[src/rtl/mrh_pkg.sv]
// Shared front-end types and I-cache geometry for the fetch path.
// Pure declarations: no logic, no latency, no flow control.
package mrh_pkg;

    localparam int ICACHE_DATA_W   = 128;
    localparam int ICACHE_DATA_B_W = ICACHE_DATA_W / 8;
    localparam int ICACHE_OFS_W    = $clog2(ICACHE_DATA_B_W);

    typedef enum logic [1:0] {
        FETCH_REQ,
        FETCH_WAIT,
        FETCH_KILL
    } fetch_state_t;

endpackage

[src/rtl/ic_fetch_ctrl_byte_en_gen.sv]
// Offset -> thermometer byte-enable mask (bytes at or above the offset are valid).
// Purely combinational, zero latency, no flow control.
module fetch_byte_en_gen
    import mrh_pkg::*;
(
    input  logic [ICACHE_OFS_W-1:0]    i_ofs,
    output logic [ICACHE_DATA_B_W-1:0] o_byte_en
);

    for (genvar g = 0; g < ICACHE_DATA_B_W; g++) begin : g_be
        assign o_byte_en[g] = (ICACHE_OFS_W'(g) >= i_ofs);
    end

endmodule

[src/rtl/ic_fetch_ctrl.sv]
// Fetch controller: one outstanding I-cache request, one-slot output stage, redirect flush.
// Response to o_inst_vld is 1 cycle; requests stall while the slot cannot drain (i_inst_rdy).
// FETCH_PERF_CNT_EN adds saturating stall / discarded-response counters.
module ic_fetch_ctrl
    import mrh_pkg::*;
#(
    parameter int                 VADDR_W  = 39,
    parameter logic [VADDR_W-1:0] RESET_PC = 'h8000_0000
) (
    input  logic                       i_clk,
    input  logic                       i_reset,
    input  logic                       i_redirect_vld,
    input  logic [VADDR_W-1:0]         i_redirect_pc,
    output logic                       o_ic_req_vld,
    output logic [VADDR_W-1:0]         o_ic_req_vaddr,
    input  logic                       i_ic_req_rdy,
    input  logic                       i_ic_resp_vld,
    input  logic [ICACHE_DATA_W-1:0]   i_ic_resp_data,
    output logic                       o_inst_vld,
    output logic [ICACHE_DATA_W-1:0]   o_inst_data,
    output logic [ICACHE_DATA_B_W-1:0] o_inst_byte_en,
    output logic [VADDR_W-1:0]         o_inst_pc,
`ifdef FETCH_PERF_CNT_EN
    output logic [31:0]                o_perf_req_stall,
    output logic [31:0]                o_perf_kill_cnt,
`endif
    input  logic                       i_inst_rdy
);

    fetch_state_t r_state;
    fetch_state_t w_state_nxt;

    logic [VADDR_W-1:0]         r_pc;
    logic                       r_inst_vld;
    logic [ICACHE_DATA_W-1:0]   r_inst_data;
    logic [ICACHE_DATA_B_W-1:0] r_inst_be;
    logic [VADDR_W-1:0]         r_inst_pc;

    logic                       w_slot_free;
    logic                       w_req_fire;
    logic                       w_resp_take;
    logic [VADDR_W-1:0]         w_pc_aligned;
    logic [VADDR_W-1:0]         w_pc_seq;
    logic [ICACHE_DATA_B_W-1:0] w_byte_en;

    assign w_pc_aligned = {r_pc[VADDR_W-1:ICACHE_OFS_W], {ICACHE_OFS_W{1'b0}}};
    assign w_pc_seq     = w_pc_aligned + VADDR_W'(ICACHE_DATA_B_W);

    // Only issue when the slot will be free by the time any response could land.
    assign w_slot_free    = !r_inst_vld || i_inst_rdy;
    assign o_ic_req_vld   = !i_reset && (r_state == FETCH_REQ) && w_slot_free;
    assign o_ic_req_vaddr = w_pc_aligned;
    assign w_req_fire     = o_ic_req_vld && i_ic_req_rdy;
    assign w_resp_take    = (r_state == FETCH_WAIT) && i_ic_resp_vld && !i_redirect_vld;

    fetch_byte_en_gen u_be_gen (
        .i_ofs     (r_pc[ICACHE_OFS_W-1:0]),
        .o_byte_en (w_byte_en)
    );

    always_ff @(posedge i_clk) begin
        if (i_reset) begin
            r_state <= FETCH_REQ;
        end else begin
            r_state <= w_state_nxt;
        end
    end

    always_comb begin
        w_state_nxt = r_state;
        case (r_state)
            FETCH_REQ: begin
                if (w_req_fire) begin
                    w_state_nxt = i_redirect_vld ? FETCH_KILL : FETCH_WAIT;
                end
            end
            FETCH_WAIT: begin
                if (i_ic_resp_vld) begin
                    w_state_nxt = FETCH_REQ;
                end else if (i_redirect_vld) begin
                    w_state_nxt = FETCH_KILL;
                end
            end
            FETCH_KILL: begin
                if (i_ic_resp_vld) begin
                    w_state_nxt = FETCH_REQ;
                end
            end
            default: w_state_nxt = FETCH_REQ;
        endcase
    end

    always_ff @(posedge i_clk) begin
        if (i_reset) begin
            r_pc        <= RESET_PC;
            r_inst_vld  <= 1'b0;
            r_inst_data <= '0;
            r_inst_be   <= '0;
            r_inst_pc   <= '0;
        end else begin
            if (i_redirect_vld) begin
                r_pc <= i_redirect_pc;
            end else if (w_resp_take) begin
                r_pc <= w_pc_seq;
            end

            if (i_redirect_vld) begin
                r_inst_vld <= 1'b0;
            end else if (w_resp_take) begin
                r_inst_vld  <= 1'b1;
                r_inst_data <= i_ic_resp_data;
                r_inst_be   <= w_byte_en;
                r_inst_pc   <= r_pc;
            end else if (r_inst_vld && i_inst_rdy) begin
                r_inst_vld <= 1'b0;
            end
        end
    end

    assign o_inst_vld     = r_inst_vld;
    assign o_inst_data    = r_inst_data;
    assign o_inst_byte_en = r_inst_be;
    assign o_inst_pc      = r_inst_pc;

`ifdef FETCH_PERF_CNT_EN
    logic        w_resp_drop;
    logic        w_req_stall;
    logic [31:0] r_perf_req_stall;
    logic [31:0] r_perf_kill_cnt;

    assign w_req_stall = o_ic_req_vld && !i_ic_req_rdy;
    assign w_resp_drop = i_ic_resp_vld &&
                         ((r_state == FETCH_KILL) || ((r_state == FETCH_WAIT) && i_redirect_vld));

    always_ff @(posedge i_clk) begin
        if (i_reset) begin
            r_perf_req_stall <= '0;
            r_perf_kill_cnt  <= '0;
        end else begin
            if (w_req_stall && (r_perf_req_stall != '1)) begin
                r_perf_req_stall <= r_perf_req_stall + 32'd1;
            end
            if (w_resp_drop && (r_perf_kill_cnt != '1)) begin
                r_perf_kill_cnt <= r_perf_kill_cnt + 32'd1;
            end
        end
    end

    assign o_perf_req_stall = r_perf_req_stall;
    assign o_perf_kill_cnt  = r_perf_kill_cnt;
`endif

    a_no_resp_in_req: assert property (@(posedge i_clk) disable iff (i_reset)
        !((r_state == FETCH_REQ) && i_ic_resp_vld));

endmodule

[config.mk]
export PLATFORM = asap7
export DESIGN_NAME = ic_fetch_ctrl
export DESIGN_NICKNAME = d
export VERILOG_FILES = /design/src/rtl/mrh_pkg.sv /design/src/rtl/ic_fetch_ctrl_byte_en_gen.sv /design/src/rtl/ic_fetch_ctrl.sv
export SDC_FILE = /design/constraint.sdc
export NUM_CORES = 1
export LEC_CHECK = 0
export ABC_CLOCK_PERIOD_IN_PS = 820
export BUFFER_PORTS_ARGS = -buffer_cell BUFx2_ASAP7_75t_R
export CORE_MARGIN = 1
export CORE_UTILIZATION = 55
export CORNER = TC
export CTS_CLUSTER_DIAMETER = 10
export DETAILED_ROUTE_END_ITERATION = 8
export PLACE_DENSITY = 0.84
export SETUP_SLACK_MARGIN = 10.0
export SLEW_MARGIN = 15
export SYNTH_ARGS = -nofsm -noshare
export SYNTH_HDL_FRONTEND = slang
export SYNTH_SLANG_ARGS = --single-unit
[constraint.sdc]
# times in ps, capacitances in fF
create_clock -name i_clk -period 820 [get_ports i_clk]
set_input_delay 41 -clock i_clk [delete_from_list [all_inputs] [get_ports i_clk]]
set_output_delay 41 -clock i_clk [all_outputs]
set_load 5 [all_outputs]
======== Word-level counts from Yosys, hierarchy flattened ========
Cells that the tools add are included.
cells by class
  add/sub/neg operators ................... 1
  $lt $le $gt $ge ......................... 15
  eq/ne operators ......................... 5
  mux-type cells .......................... 10
  bitwise gates (word level) .............. 1
  reductions and logical operators ........ 16
operator list
  cell                                                count
  2-to-1 mux 39 bit                                   2
  adder 39 x 5 -> 39 bit, second input constant       1
  >= comparator 4 bit, first input constant           7
  >= comparator 3 x 4 -> 1 bit, first input constant  4
  2-to-1 mux 2 bit                                    5
  >= comparator 1 x 4 -> 1 bit, first input constant  2
  >= comparator 2 x 4 -> 1 bit, first input constant  2
  logical AND 1 bit                                   6
  one-hot mux 2 bit (3 select lines)                  1
  inequality test 2 bit, second input constant        2
  nonzero test 2 bit                                  2
  zero test 1 bit                                     3
  inequality test 3 bit, second input constant        1
  AND reduction 3 bit                                 1
  == test 2 x 1 -> 1 bit, second input constant       1
  == test 2 bit, second input constant                1
  zero test 2 bit                                     1
  2-to-1 mux 1 bit                                    2
  AND reduction 2 bit                                 1
  OR reduction 2 bit                                  1
  logical OR 1 bit                                    1
  NOT 1 bit                                           1
storage, ports and cells
  bits in registers ....................... 225
  input bits .............................. 173
  word-level logic and storage cells ...... 54

======== Longest topological paths before layout ========
Gate-level depths: netlist of run 1.
  depth in word-level cells ............... 6
  depth in mapped cells ................... 8
  depth with buffers taken out ............ 5

======== Cells and area by module ========
From an unflattened synthesis of run 1, not the netlist that was laid out.
second synthesis, totals
  cell total of the unflattened synthesis .. 1198
  area total of the unflattened synthesis .. 148.104 um^2
by module, submodules not included
  module             times used  cells each  area each (um^2)  sequential area each (um^2)
  ic_fetch_ctrl      1           1170        145.494           65.610
  fetch_byte_en_gen  1           28          2.610             0.000

======== Worst setup path after synthesis of run 1 ========
OpenSTA, ideal clock, no wires.
  kind .................................... register -> register
  from .................................... reg r_pc[12]
  to ...................................... reg r_pc[21]
  library setup time ...................... 20.4 ps
  data arrival time ....................... 314.3 ps
  data required time ...................... 799.6 ps
  path slack .............................. 485.3 ps
  stages on the path, launching flop included .. 9
  cell sequence ........................... DFFHQNx1 BUFx6f OR5x1 BUFx6f OR5x1 BUFx6f OR5x1 OA211x2 NOR2x2
between the ends
  cells in the longest elaborated chain, start to end .. 3
RTL lines
  element                 RTL line              source
  start, declared         ic_fetch_ctrl.sv:33   logic [VADDR_W-1:0] r_pc;
  start signal, assigned  ic_fetch_ctrl.sv:102  r_pc <= i_redirect_pc;
  start signal, assigned  ic_fetch_ctrl.sv:104  r_pc <= w_pc_seq;
  adder 39 x 5 -> 39 bit  ic_fetch_ctrl.sv:47   assign w_pc_seq = w_pc_aligned + VADDR_W'(ICACHE_DATA_B_W);
  2-to-1 mux 39 bit       ic_fetch_ctrl.sv:103  end else if (w_resp_take) begin
  2-to-1 mux 39 bit       ic_fetch_ctrl.sv:101  if (i_redirect_vld) begin
Every way passes these cells. The select of a mux whose other input is x is not followed.
A chain may end at the register's enable or synchronous reset.

======== Worst setup path after layout of run 1 ========
  from .................................... in i_redirect_vld
  to ...................................... reg r_inst_data[25] (netlist: o_inst_data[25])
between the ends
  cells in the longest elaborated chain, start to end .. 3
  elaborated cells between the ends (all ways) .. 4
  classes of those cells .................. bitwise: 1; reduce/logical: 3
RTL lines
  element                          RTL line              source
  start, declared                  ic_fetch_ctrl.sv:12   input logic i_redirect_vld,
  zero test 1 bit                  ic_fetch_ctrl.sv:54   assign w_resp_take = (r_state == FETCH_WAIT) && i_ic_resp_vld && !i_redirect_vld;
  logical AND 1 bit                ic_fetch_ctrl.sv:54
  AND reduction 2 bit (no line) *  -
  end signal, assigned             ic_fetch_ctrl.sv:111  r_inst_data <= i_ic_resp_data;
  end, declared                    ic_fetch_ctrl.sv:35   logic [ICACHE_DATA_W-1:0] r_inst_data;
Mark *: on every way between the ends. The rest lies on a longest branch, timed or not.

==> results of run 1 <==
==> repair_timing <==
action	CTS	global route
gates resized for setup	0	0
hold buffers	197	7
endpoints found under the hold margin	170	7
==> synth_stat cells <==
cell type	count	share of area [%]
INVx1	230	6.7
OR2x4	1	0.078
OA21x2	23	1.6
AOI211x1	3	0.35
OAI21x1	4	0.31
DFFHQNx1	225	44
AND5x1	3	0.23
NOR3x1	4	0.43
AO22x1	3	0.26
XNOR2x2	9	0.97
OR4x2	2	0.16
NOR2x1	22	1.3
OR2x2	10	0.59
AO31x2	2	0.31
AND3x1	22	1.3
OR4x1	22	1.5
NAND2x1	48	2.8
AND4x1	12	0.82
AO221x1	5	0.49
AOI21x1	6	0.47
AO32x1	4	0.31
BUFx6f	3	0.29
AO21x1	19	1.1
AND2x2	22	1.3
OA211x2	184	14
BUFx3	3	0.18
AO221x2	1	0.11
BUFx2	140	6.8
TIELOx1	1	0.029
NOR2x2	1	0.098
OR5x1	15	1.2
OR3x1	164	9.6
==> placed cells by master, fill, tap and decap left out, types with 3 or more instances in the layout <==
master    synthesis  routed
AO21x1           19      19
BUFx6f            3       4
NOR3x1            4       4
OA21x2           23      23
TIELOx1           1       4
OR5x1            15      15
BUFx2           140     603
OR4x1            22      22
OR2x2            10      10
INVx1           230     229
DFFHQNx1        225     225
BUFx3             3       4
BUFx4             0       4
BUFx10            0       4
NOR2x1           22      22
AND5x1            3       3
AND3x1           22      22
BUFx8             0      24
NAND2x1          48      48
XNOR2x2           9       9
AND4x1           12      12
OR3x1           164     164
BUFx4f            0      11
OAI21x1           4       4
OA211x2         184     184
AO22x1            3       3
AOI21x1           6       6
AO32x1            4       4
AO221x1           5       5
AOI211x1          3       3
AND2x2           22      22
==> cells by family after synthesis <==
kind of cell	count (synthesis)
AOI/OAI and AO/OA	254
xor gates and xnor gates	9
buffers and inverters	376
DFF	225
other	1
and+or+nand+nor	348
==> sequential cells by signal (all words and copies together) (netlist names) <==
signal,count
o_inst_data,128
r_state,2
o_inst_pc,39
o_inst_vld,1
o_inst_byte_en,16
r_pc,39
==> final timing paths <==
| kind | slack (ps) | from | cells past startpoint | end |
|---|---|---|---|---|
| max | 380 | i_redirect_vld | 6 | o_inst_data[25] |
| min | 4 | i_redirect_pc[37] | 4 | r_pc[37] |
| max reg2reg | 427 | r_pc[12] | 5 | r_pc[37] |
| min reg2reg | 59 | o_inst_pc[35] | 1 | o_inst_pc[35] |
==> power groups by stage <==
stage | clock [W] | combinational [W] | sequential [W]
after floorplan | 0 | 0.0000532 | 0.000351
after global placement | 0 | 0.0000702 | 0.000354
after detailed placement | 0 | 0.0000707 | 0.000354
after CTS | 0.000273 | 0.0000874 | 0.000344
after global routing | 0.000283 | 0.0000937 | 0.000344
final | 0.000272 | 0.0000905 | 0.000344
==> layout make-up <==
cell class | count | share of cell area [%]
sequential | 225 | 33.7
multi-input combinational | 611 | 32.2
timing repair buffer | 607 | 23.4
inverter | 230 | 5.19
clock buffer | 49 | 3.59
tap | 120 | 1.80
tie | 4 | 0.0899
clock inverter | 1 | 0.0375
==> tightest hold or removal path: stages <==
cell     delay, ps
BUFx2           15
BUFx2           17
AND2x2          19
AO221x1         25
==> metrics by stage <==
stage	power (W)	area, um^2	cells	utilization [%]	worst slack, ps
detailed placement	0.000425	172	1589	64.5	279
finish	0.000706	195	1847	73.2	380
global route	0.000721	195	1847	73.2	388
floorplan	0.000404	149	1216	-	485
global placement	0.000424	172	1589	64.5	281
CTS	0.000704	193	1836	72.6	381
==> metal layers <==
metal,share of wire (%),wire [um]
M7,0,0
M6,0,0
M5,6.9,286
M4,15,621
M3,47,1970
M2,31,1280
==> metrics.txt, run 1 <==
status completed; compound-cell area share of the yosys netlist 19.7%; Yosys cell types 32; leakage power 194 nW; clock share of power 38.5%; M2 usage 30.1%; layer with the highest usage M2; total grt overflow 0; Largest stage delay, worst path between 100 and 150 ps; Worst setup EP type flip-flop; DRC violation count after routing 0; pin count of the biggest net entering global routing between 150 and 200; FMAX 2.27 GHz; Buf+Inv Stages, Crit Path 4; Multi-input gate area about 63 um^2; Hold WC Path Type input pin to flip-flop; Simple-Gate Fraction of Synth Area 21.4%; Tcrit/Tclk final between 50% and 60%; DR vias 13400; CTS Buf Count 27; xor and xnor fraction of the mapped netlist area 0.967%; first-pass GRT wire length 6.27 mm; fillcell total 1189; maximum clock path buffer count 3; slew margin rel. 19.6%; WP data arrival 524 ps; RSZ-0062 raised after global routing no; Clk Latency, worst-skew pair 101 ps; slowest library cell on the worst path INVx1; DIE WIDTH 18.5 um; GR Layer Usage M4 5.17%; CORE AREA 266 um^2; Combinational Power Share about an eighth; cells along the critical path BUFx4 -> INVx1 -> AND4x1 -> BUFx6f -> BUFx10 -> OA211x2; CTS tree built; I/O Pins 397; via/cell ratio around 7.2; Fin Setup TNS 0 ps; M3 Usage GRT 27.5%; Crit path required time 903 ps; clk_skew 9.06 ps; VDD IR max 0.00291 V; adder-cell share of the synthesized area 0%; P_sw 0.000172 W; setup bufs post-CTS 0; Rows 60; Worst Max-Slew Pin Slew 257 ps; routability cong. around 0.55; total routed wirelength 4.16 mm; number of clock sinks 225; Final #Nets ~1900; max cap viols 0; PortBufs 392; CP max FO around 120; storage element area 65.6 um^2; Worst-path clk slew 16 ps; Initial Util between 50% and 60%; Cells after Synth 1213; Avg Inst Size Synth 0.123 um^2; antenna cells 0; Setup violations, final 0; hold_ws 3.66 ps; vias in the first global route 12300; post-route minimum period approximately 440 ps; # H-tree levels 1; startpoint types input pin; layout cell share with drive strength beyond 1 52.9%; register area share after synthesis 43.9%; type of the worst setup path input pin to flip-flop; drt wl/cell 2.25 um; Seq cells post-synth 225; Clock Tree Root BUFx4; Synth Warn # 1; HPWL after DPL 2.64 mm; post-route ant nets 0; Layout area overhead 30.3%; Post-Syn Area 149 um^2; sw frac between 20 and 25%; initial drt markers 486; PD cells 3630 mW/mm^2; Die Ht 18.5 um; family with the most delay on the worst path buffers and inverters; Flop pwr share 48.7%; P_int 0.000534 W; DRT Pass-1 Iters 4; Slew Limit Fails 0; final hold vios 0; Tot GR Track Use between 10% and 20%; main combinational cell family by area after synthesis simple AND/OR/NAND/NOR gates; Die ar. about 340 um^2
(Power assumes the default switching activity.)
==> run 2, diff against run 1 <==
--- a/config.mk
+++ b/config.mk
@@ -5,14 +5,14 @@
 export SDC_FILE = /design/constraint.sdc
 export NUM_CORES = 1
 export LEC_CHECK = 0
-export ABC_CLOCK_PERIOD_IN_PS = 820
+export ABC_CLOCK_PERIOD_IN_PS = 398
 export BUFFER_PORTS_ARGS = -buffer_cell BUFx2_ASAP7_75t_R
 export CORE_MARGIN = 1
-export CORE_UTILIZATION = 55
+export CORE_UTILIZATION = 47
 export CORNER = TC
 export CTS_CLUSTER_DIAMETER = 10
 export DETAILED_ROUTE_END_ITERATION = 8
-export PLACE_DENSITY = 0.84
+export PLACE_DENSITY = 0.77
 export SETUP_SLACK_MARGIN = 10.0
 export SLEW_MARGIN = 15
 export SYNTH_ARGS = -nofsm -noshare
==> constraint.sdc (replaced) <==
# times in ps, capacitances in fF
create_clock -name i_clk -period 398 [get_ports i_clk]
set_input_delay 19.9 -clock i_clk [delete_from_list [all_inputs] [get_ports i_clk]]
set_output_delay 19.9 -clock i_clk [all_outputs]
set_load 5 [all_outputs]
==> run 2 against run 1 <==
Total power up 110%. Register-to-register slack got worse by 440 ps. Non-clock buffer count grew 297. Final area grew 11%. Combinational power grew 150%. Wire length up 14%. Utilization fell by 4.0 points. Die area up 15%. The run now ends with setup timing unresolved. Count of clock-buffer cells in the layout down 5. Critical path depth is the same. Largest cell class is now non-clock buffers. First-iteration DRC count rose by 0.41%. Largest power group unchanged.
==> metrics.txt, run 2 (synthesized netlist as in run 1, its figures left out) <==
DRC violation count after routing 0; WP data arrival 498 ps; Fin Setup TNS -77.2 ps; total grt overflow 0; number of clock sinks 225; PortBufs 392; DP Area 173 um^2; Setup WS pre-CTS around 52 ps; post-route minimum period 407 ps; clk_skew 7.30 ps; routability cong. 0.577; CTS tree built; Worst Max-Slew Pin Slew between 200 and 300 ps; Slew Limit Fails 0; post-route ant nets 0; Crit path required time 489 ps; setup bufs post-CTS 0; Clock Tree Root BUFx4; worst r2r path cells 6; Hold Path Cell Cnt 5; Rows 65; max cap viols 0; Worst R2R End o_inst_data[54]; PnR Total Power roughly 0.0015 W; Tcrit/Tclk final 102%; startpoint types flip-flop; commonest non-fill, non-tap cell in the layout BUFx2; FMAX around 2.5 GHz; status complete, but fails checks; Die Ht 19.8 um; VDD IR max ~0.0022 V; hold wc startpoint i_redirect_pc[37]; RSZ-0062 raised after global routing no; layout cell share with drive strength beyond 1 59.7%; CORE AREA around 310 um^2; CTS Buf Count 27; Hold WC Path Type input pin to flip-flop; Initial Util between 40% and 50%; final instance area 216 um^2; number of flip-flops under the largest register name 128; most frequent cells in the layout BUFx2, INVx1, DFFHQNx1; Final #Nets between 2000 and 2500; initial drt markers 488; slew margin rel. 6.68%; DRT Pass-1 Iters 4; final hold vios 0; maximum clock path buffer count 3; first-pass GRT wire length 6.44 mm; leakage power 222 nW; vias in the first global route 12900; total routed wirelength 4.74 mm; Setup violations, final 19; R2R Setup Slk -9 ps; Die ar. 393 um^2; via/cell ratio 7.01; failing checks setup timing; HPWL after DPL 2.70 mm; Worst setup EP type flip-flop; CP max FO 86; Worst-path clk slew 17 ps; type of the worst setup path flip-flop to flip-flop; # H-tree levels 1; Layout area overhead 44.5%; drt wl/cell 2.21 um; Layout Utilization roughly 69%; I/O Pins 397; pin count of the biggest net entering global routing between 150 and 200; Worst Slack Setup Final -9.07 ps; fillcell total 1404; DR vias 15000; Reg2Reg Launch Point r_state[1]; Tot GR Track Use between 10% and 20%; Hold Crit Endpoint r_pc[37]; antenna cells 0; DIE WIDTH 19.8 um; PD cells slightly below 7000 mW/mm^2; Clk Latency, worst-skew pair 98 ps
[run 2: worst max-delay path, cell delays in order (launching register included)]
cell and delay (ps):
DFFHQNx1 72, INVx1 27, OR3x2 55, BUFx6f 36, OR3x1 59, BUFx2 21
OA211x2 36
[run 2: area by class of cell]
cell class / instances / area [um^2] / area share, %
clock buffer: 44 / 6.27 / 2.91
tap: 130 / 3.79 / 1.76
sequential: 225 / 65.6 / 30.4
timing repair buffer: 904 / 67.1 / 31.1
inverter: 230 / 10.1 / 4.68
tie: 4 / 0.175 / 0.0811
multi-input combinational: 611 / 62.7 / 29.1
[run 2: metal layers]
metal / vias up / GRT usage, % / part of all wire [%] / wire (um)
M7: - / 0 / 0.084 / 4
M4: 317 / 4.73 / 14 / 668
M3: 1367 / 24.8 / 48 / 2280
M5: 10 / 4.70 / 6.3 / 297
M2: 7719 / 27.2 / 31 / 1480
M1: 5633 / - / - / -
M6: 2 / 0 / 0.13 / 6
[run 2: how the worst max path moves through the flow]
stage / cells after the start / endpoint / start / slack (ps)
4_1_cts: 6 / r_pc[21] / r_pc[8] / 45
3_5_place_dp: 5 / r_pc[37] / r_pc[8] / 52
2_1_floorplan: 8 / r_pc[21] / r_pc[12] / 63
5_1_grt: 6 / o_inst_data[61] / r_state[1] / 17
6_report: 6 / o_inst_data[54] / r_state[1] / -9
3_3_place_gp: 5 / r_pc[37] / r_pc[8] / 57
[run 2: report_power, final]
| part | internal, W | switching, W |
|---|---|---|
| sequential | 0.000691 | 0.0000167 |
| clock | 0.000286 | 0.000237 |
| combinational | 0.000116 | 0.000105 |
[run 2: timing repair]
item,CTS,global route
hold buffers,331,163
endpoints found under the setup margin,0,6
resized for setup,0,1
hold endpoints to repair,172,69
[run 2: per-stage QoR]
| step | hold slack, ps | std cells |
|---|---|---|
| 6_report | 4.32 | 2148 |
| 5_1_grt | -0.122 | 2148 |
| 3_5_place_dp | 46.6 | 1609 |
| 2_1_floorplan | 27.2 | 1216 |
| 4_1_cts | -31.5 | 1984 |
| 3_3_place_gp | 46.4 | 1609 |
==> run 3, diff against run 2 <==
--- a/config.mk
+++ b/config.mk
@@ -17,4 +17,6 @@
 export SLEW_MARGIN = 15
 export SYNTH_ARGS = -nofsm -noshare
 export SYNTH_HDL_FRONTEND = slang
+export SYNTH_HIERARCHICAL = 1
+export SYNTH_MINIMUM_KEEP_SIZE = 0
 export SYNTH_SLANG_ARGS = --single-unit
==> run 3 against run 2 <==
The run now ends clean. Clock power is 2% higher. Final area is 3.2% lower. Die area is 0.75% lower. Sequential power hardly changed. Flip-flop and latch count stayed put. First-iteration DRC count is 24% lower. Largest power group unchanged.
==> metrics.txt, run 3 <==
startpoint types flip-flop; leakage power 216 nW; maximum clock path buffer count 3; Avg Inst Size Synth 0.124 um^2; WP data arrival 459 ps; initial drt markers 369; routability cong. approximately 0.57; FMAX 2.71 GHz; slew margin rel. 28.2%; Worst setup EP type flip-flop; cells along the critical path INVx1 -> OR4x1 -> BUFx10 -> OR2x2 -> OA211x2; DRC violation count after routing 0; final hold vios 0; Cells after Synth 1198; drt wl/cell 2.18 um; first-pass GRT wire length around 6.4 mm; clk_skew 7.94 ps; number of flip-flops under the largest register name 128; Synth Warn # 33; Final #Nets 2087; HPWL after DPL 2.60 mm; hold wc startpoint i_ic_resp_data[102]; Post-synth top flop DFFHQNx1; Commonest cells post-synth INVx1, DFFHQNx1, OA211x2, OR2x2, BUFx2; main combinational cell family by area after synthesis compound AO/OA/AOI/OAI gates; vias in the first global route 12500; Crit path required time 488 ps; pin count of the biggest net entering global routing 116; CTS Buf Count 27; CTS tree built; ys async rst share 0%; type of the worst setup path flip-flop to flip-flop; layout cell share with drive strength beyond 1 about two thirds; Largest stage delay, worst path 66 ps; PD cells 6960 mW/mm^2; Simple-Gate Fraction of Synth Area 19.9%; RSZ-0062 raised after global routing no; antenna cells 0; Tot GR Track Use 12.5%; Initial Util between 40% and 50%; Post-Syn Area 148 um^2; Reg2Reg Launch Point r_state[1]; compound-cell area share of the yosys netlist 20.5%; Clk Latency, worst-skew pair around 100 ps; Worst Setup SP r_state[1]; Non-Filler Instances 2060; commonest non-fill, non-tap cell in the layout BUFx2; total grt overflow 0; total routed wirelength 4.48 mm; I/O Pins 397; most frequent cells in the layout BUFx2, INVx1, DFFHQNx1; count leader, synth INVx1; Fin Setup TNS 0 ps; Seq cells post-synth 225; slowest library cell on the worst path DFFHQNx1; Worst-path clk slew 16 ps; # H-tree levels 1; Layout area overhead 41.0%; post-route ant nets 0; Worst Max-Slew Pin Slew 230 ps; Synth area leader DFFHQNx1; register area share after synthesis roughly 44%; PortBufs just under 400; number of clock sinks 225; Yosys cell types 32; DP Area between 150 and 200 um^2; Hold WC Path Type input pin to flip-flop; ranking of synthesized cells by area DFFHQNx1, OA211x2, OR2x2; post-synth top area share about 44%; Slew Limit Fails 0; CP max FO 90; xor and xnor fraction of the mapped netlist area 1.55%; Clock Tree Root BUFx4; setup bufs post-CTS 0; placed cells around 1600; via/cell ratio 6.75; Setup WS pre-CTS 71.4 ps; final instance area 209 um^2; CORE AREA 311 um^2; max cap viols 0; Setup violations, final 0; DIE WIDTH 19.8 um; DRT Pass-1 Iters 4; status completed; DR vias roughly 14000; adder-cell share of the synthesized area 0%; Die Ht 19.8 um; post-route minimum period 369 ps; Die ar. between 300 and 400 um^2; VDD IR max 0.00284 V; Rows 65; Tcrit/Tclk final 92.7%; Worst Slack Setup Final 28.9 ps; PnR Total Power around 0.0015 W
==> run 3: stage by stage <==
| stage | hold slack [ps] | util, % |
|---|---|---|
| final | 5.10 | 67.2 |
| after CTS | -28.1 | 65.4 |
| after global routing | -0.143 | 67.2 |
| after global placement | 45.5 | 55.6 |
| after floorplan | 26.2 | - |
| after detailed placement | 45.9 | 55.6 |
==> run 3: area by class of cell <==
type / count / area [um^2]
clock buffers: 44 / 6.36
multi-input cells: 602 / 62.2
inverters: 241 / 10.6
repair buffers: 812 / 60.0
well taps: 130 / 3.79
flip-flops and latches: 225 / 65.6
tie cells: 5 / 0.219
fillers: 1357 / 102
clock inverters: 1 / 0.0729
==> run 3: cells by family after synthesis <==
| family | after synthesis |
|---|---|
| other | 2 |
| AO/OA/AOI/OAI | 263 |
| flip-flops | 225 |
| AND/OR/NAND/NOR | 325 |
| XOR/XNOR | 14 |
| buffers and inverters | 369 |
==> run 3: what timing repair did <==
item                                   4_1_cts  5_1_grt
endpoints found under the hold margin      171       57
gates resized for setup                      0        0
hold buffers                               332       76
==> run 3: power breakdown <==
| part | internal, W | switching [W] |
|---|---|---|
| clock | 0.000293 | 0.000239 |
| sequential | 0.000691 | 0.0000136 |
| combinational | 0.000117 | 0.000100 |
==> run 3: worst paths after layout <==
path | slack, ps | endpoint | cells after the start
max | 29 | o_inst_data[56] | 5
min | 5 | o_inst_data[102] | 5
max reg2reg | 29 | o_inst_data[56] | 5
min reg2reg | 59 | o_inst_pc[22] | 1
==> run 3: layer usage <==
layer | global-route usage [%] | wire (um)
M2 | 27.3 | 1400
M4 | 4.03 | 663
M3 | 26.0 | 2200
M5 | 3.14 | 215
M6 | 0 | 4
M7 | 0 | 0
==> run 3: worst max-delay path: cells and delay by family, from the launching register on <==
kind / cells / cell delay [ps]
simple gates: 2 / 111
buf+inv: 2 / 74
flops: 1 / 66
compound gates: 1 / 38
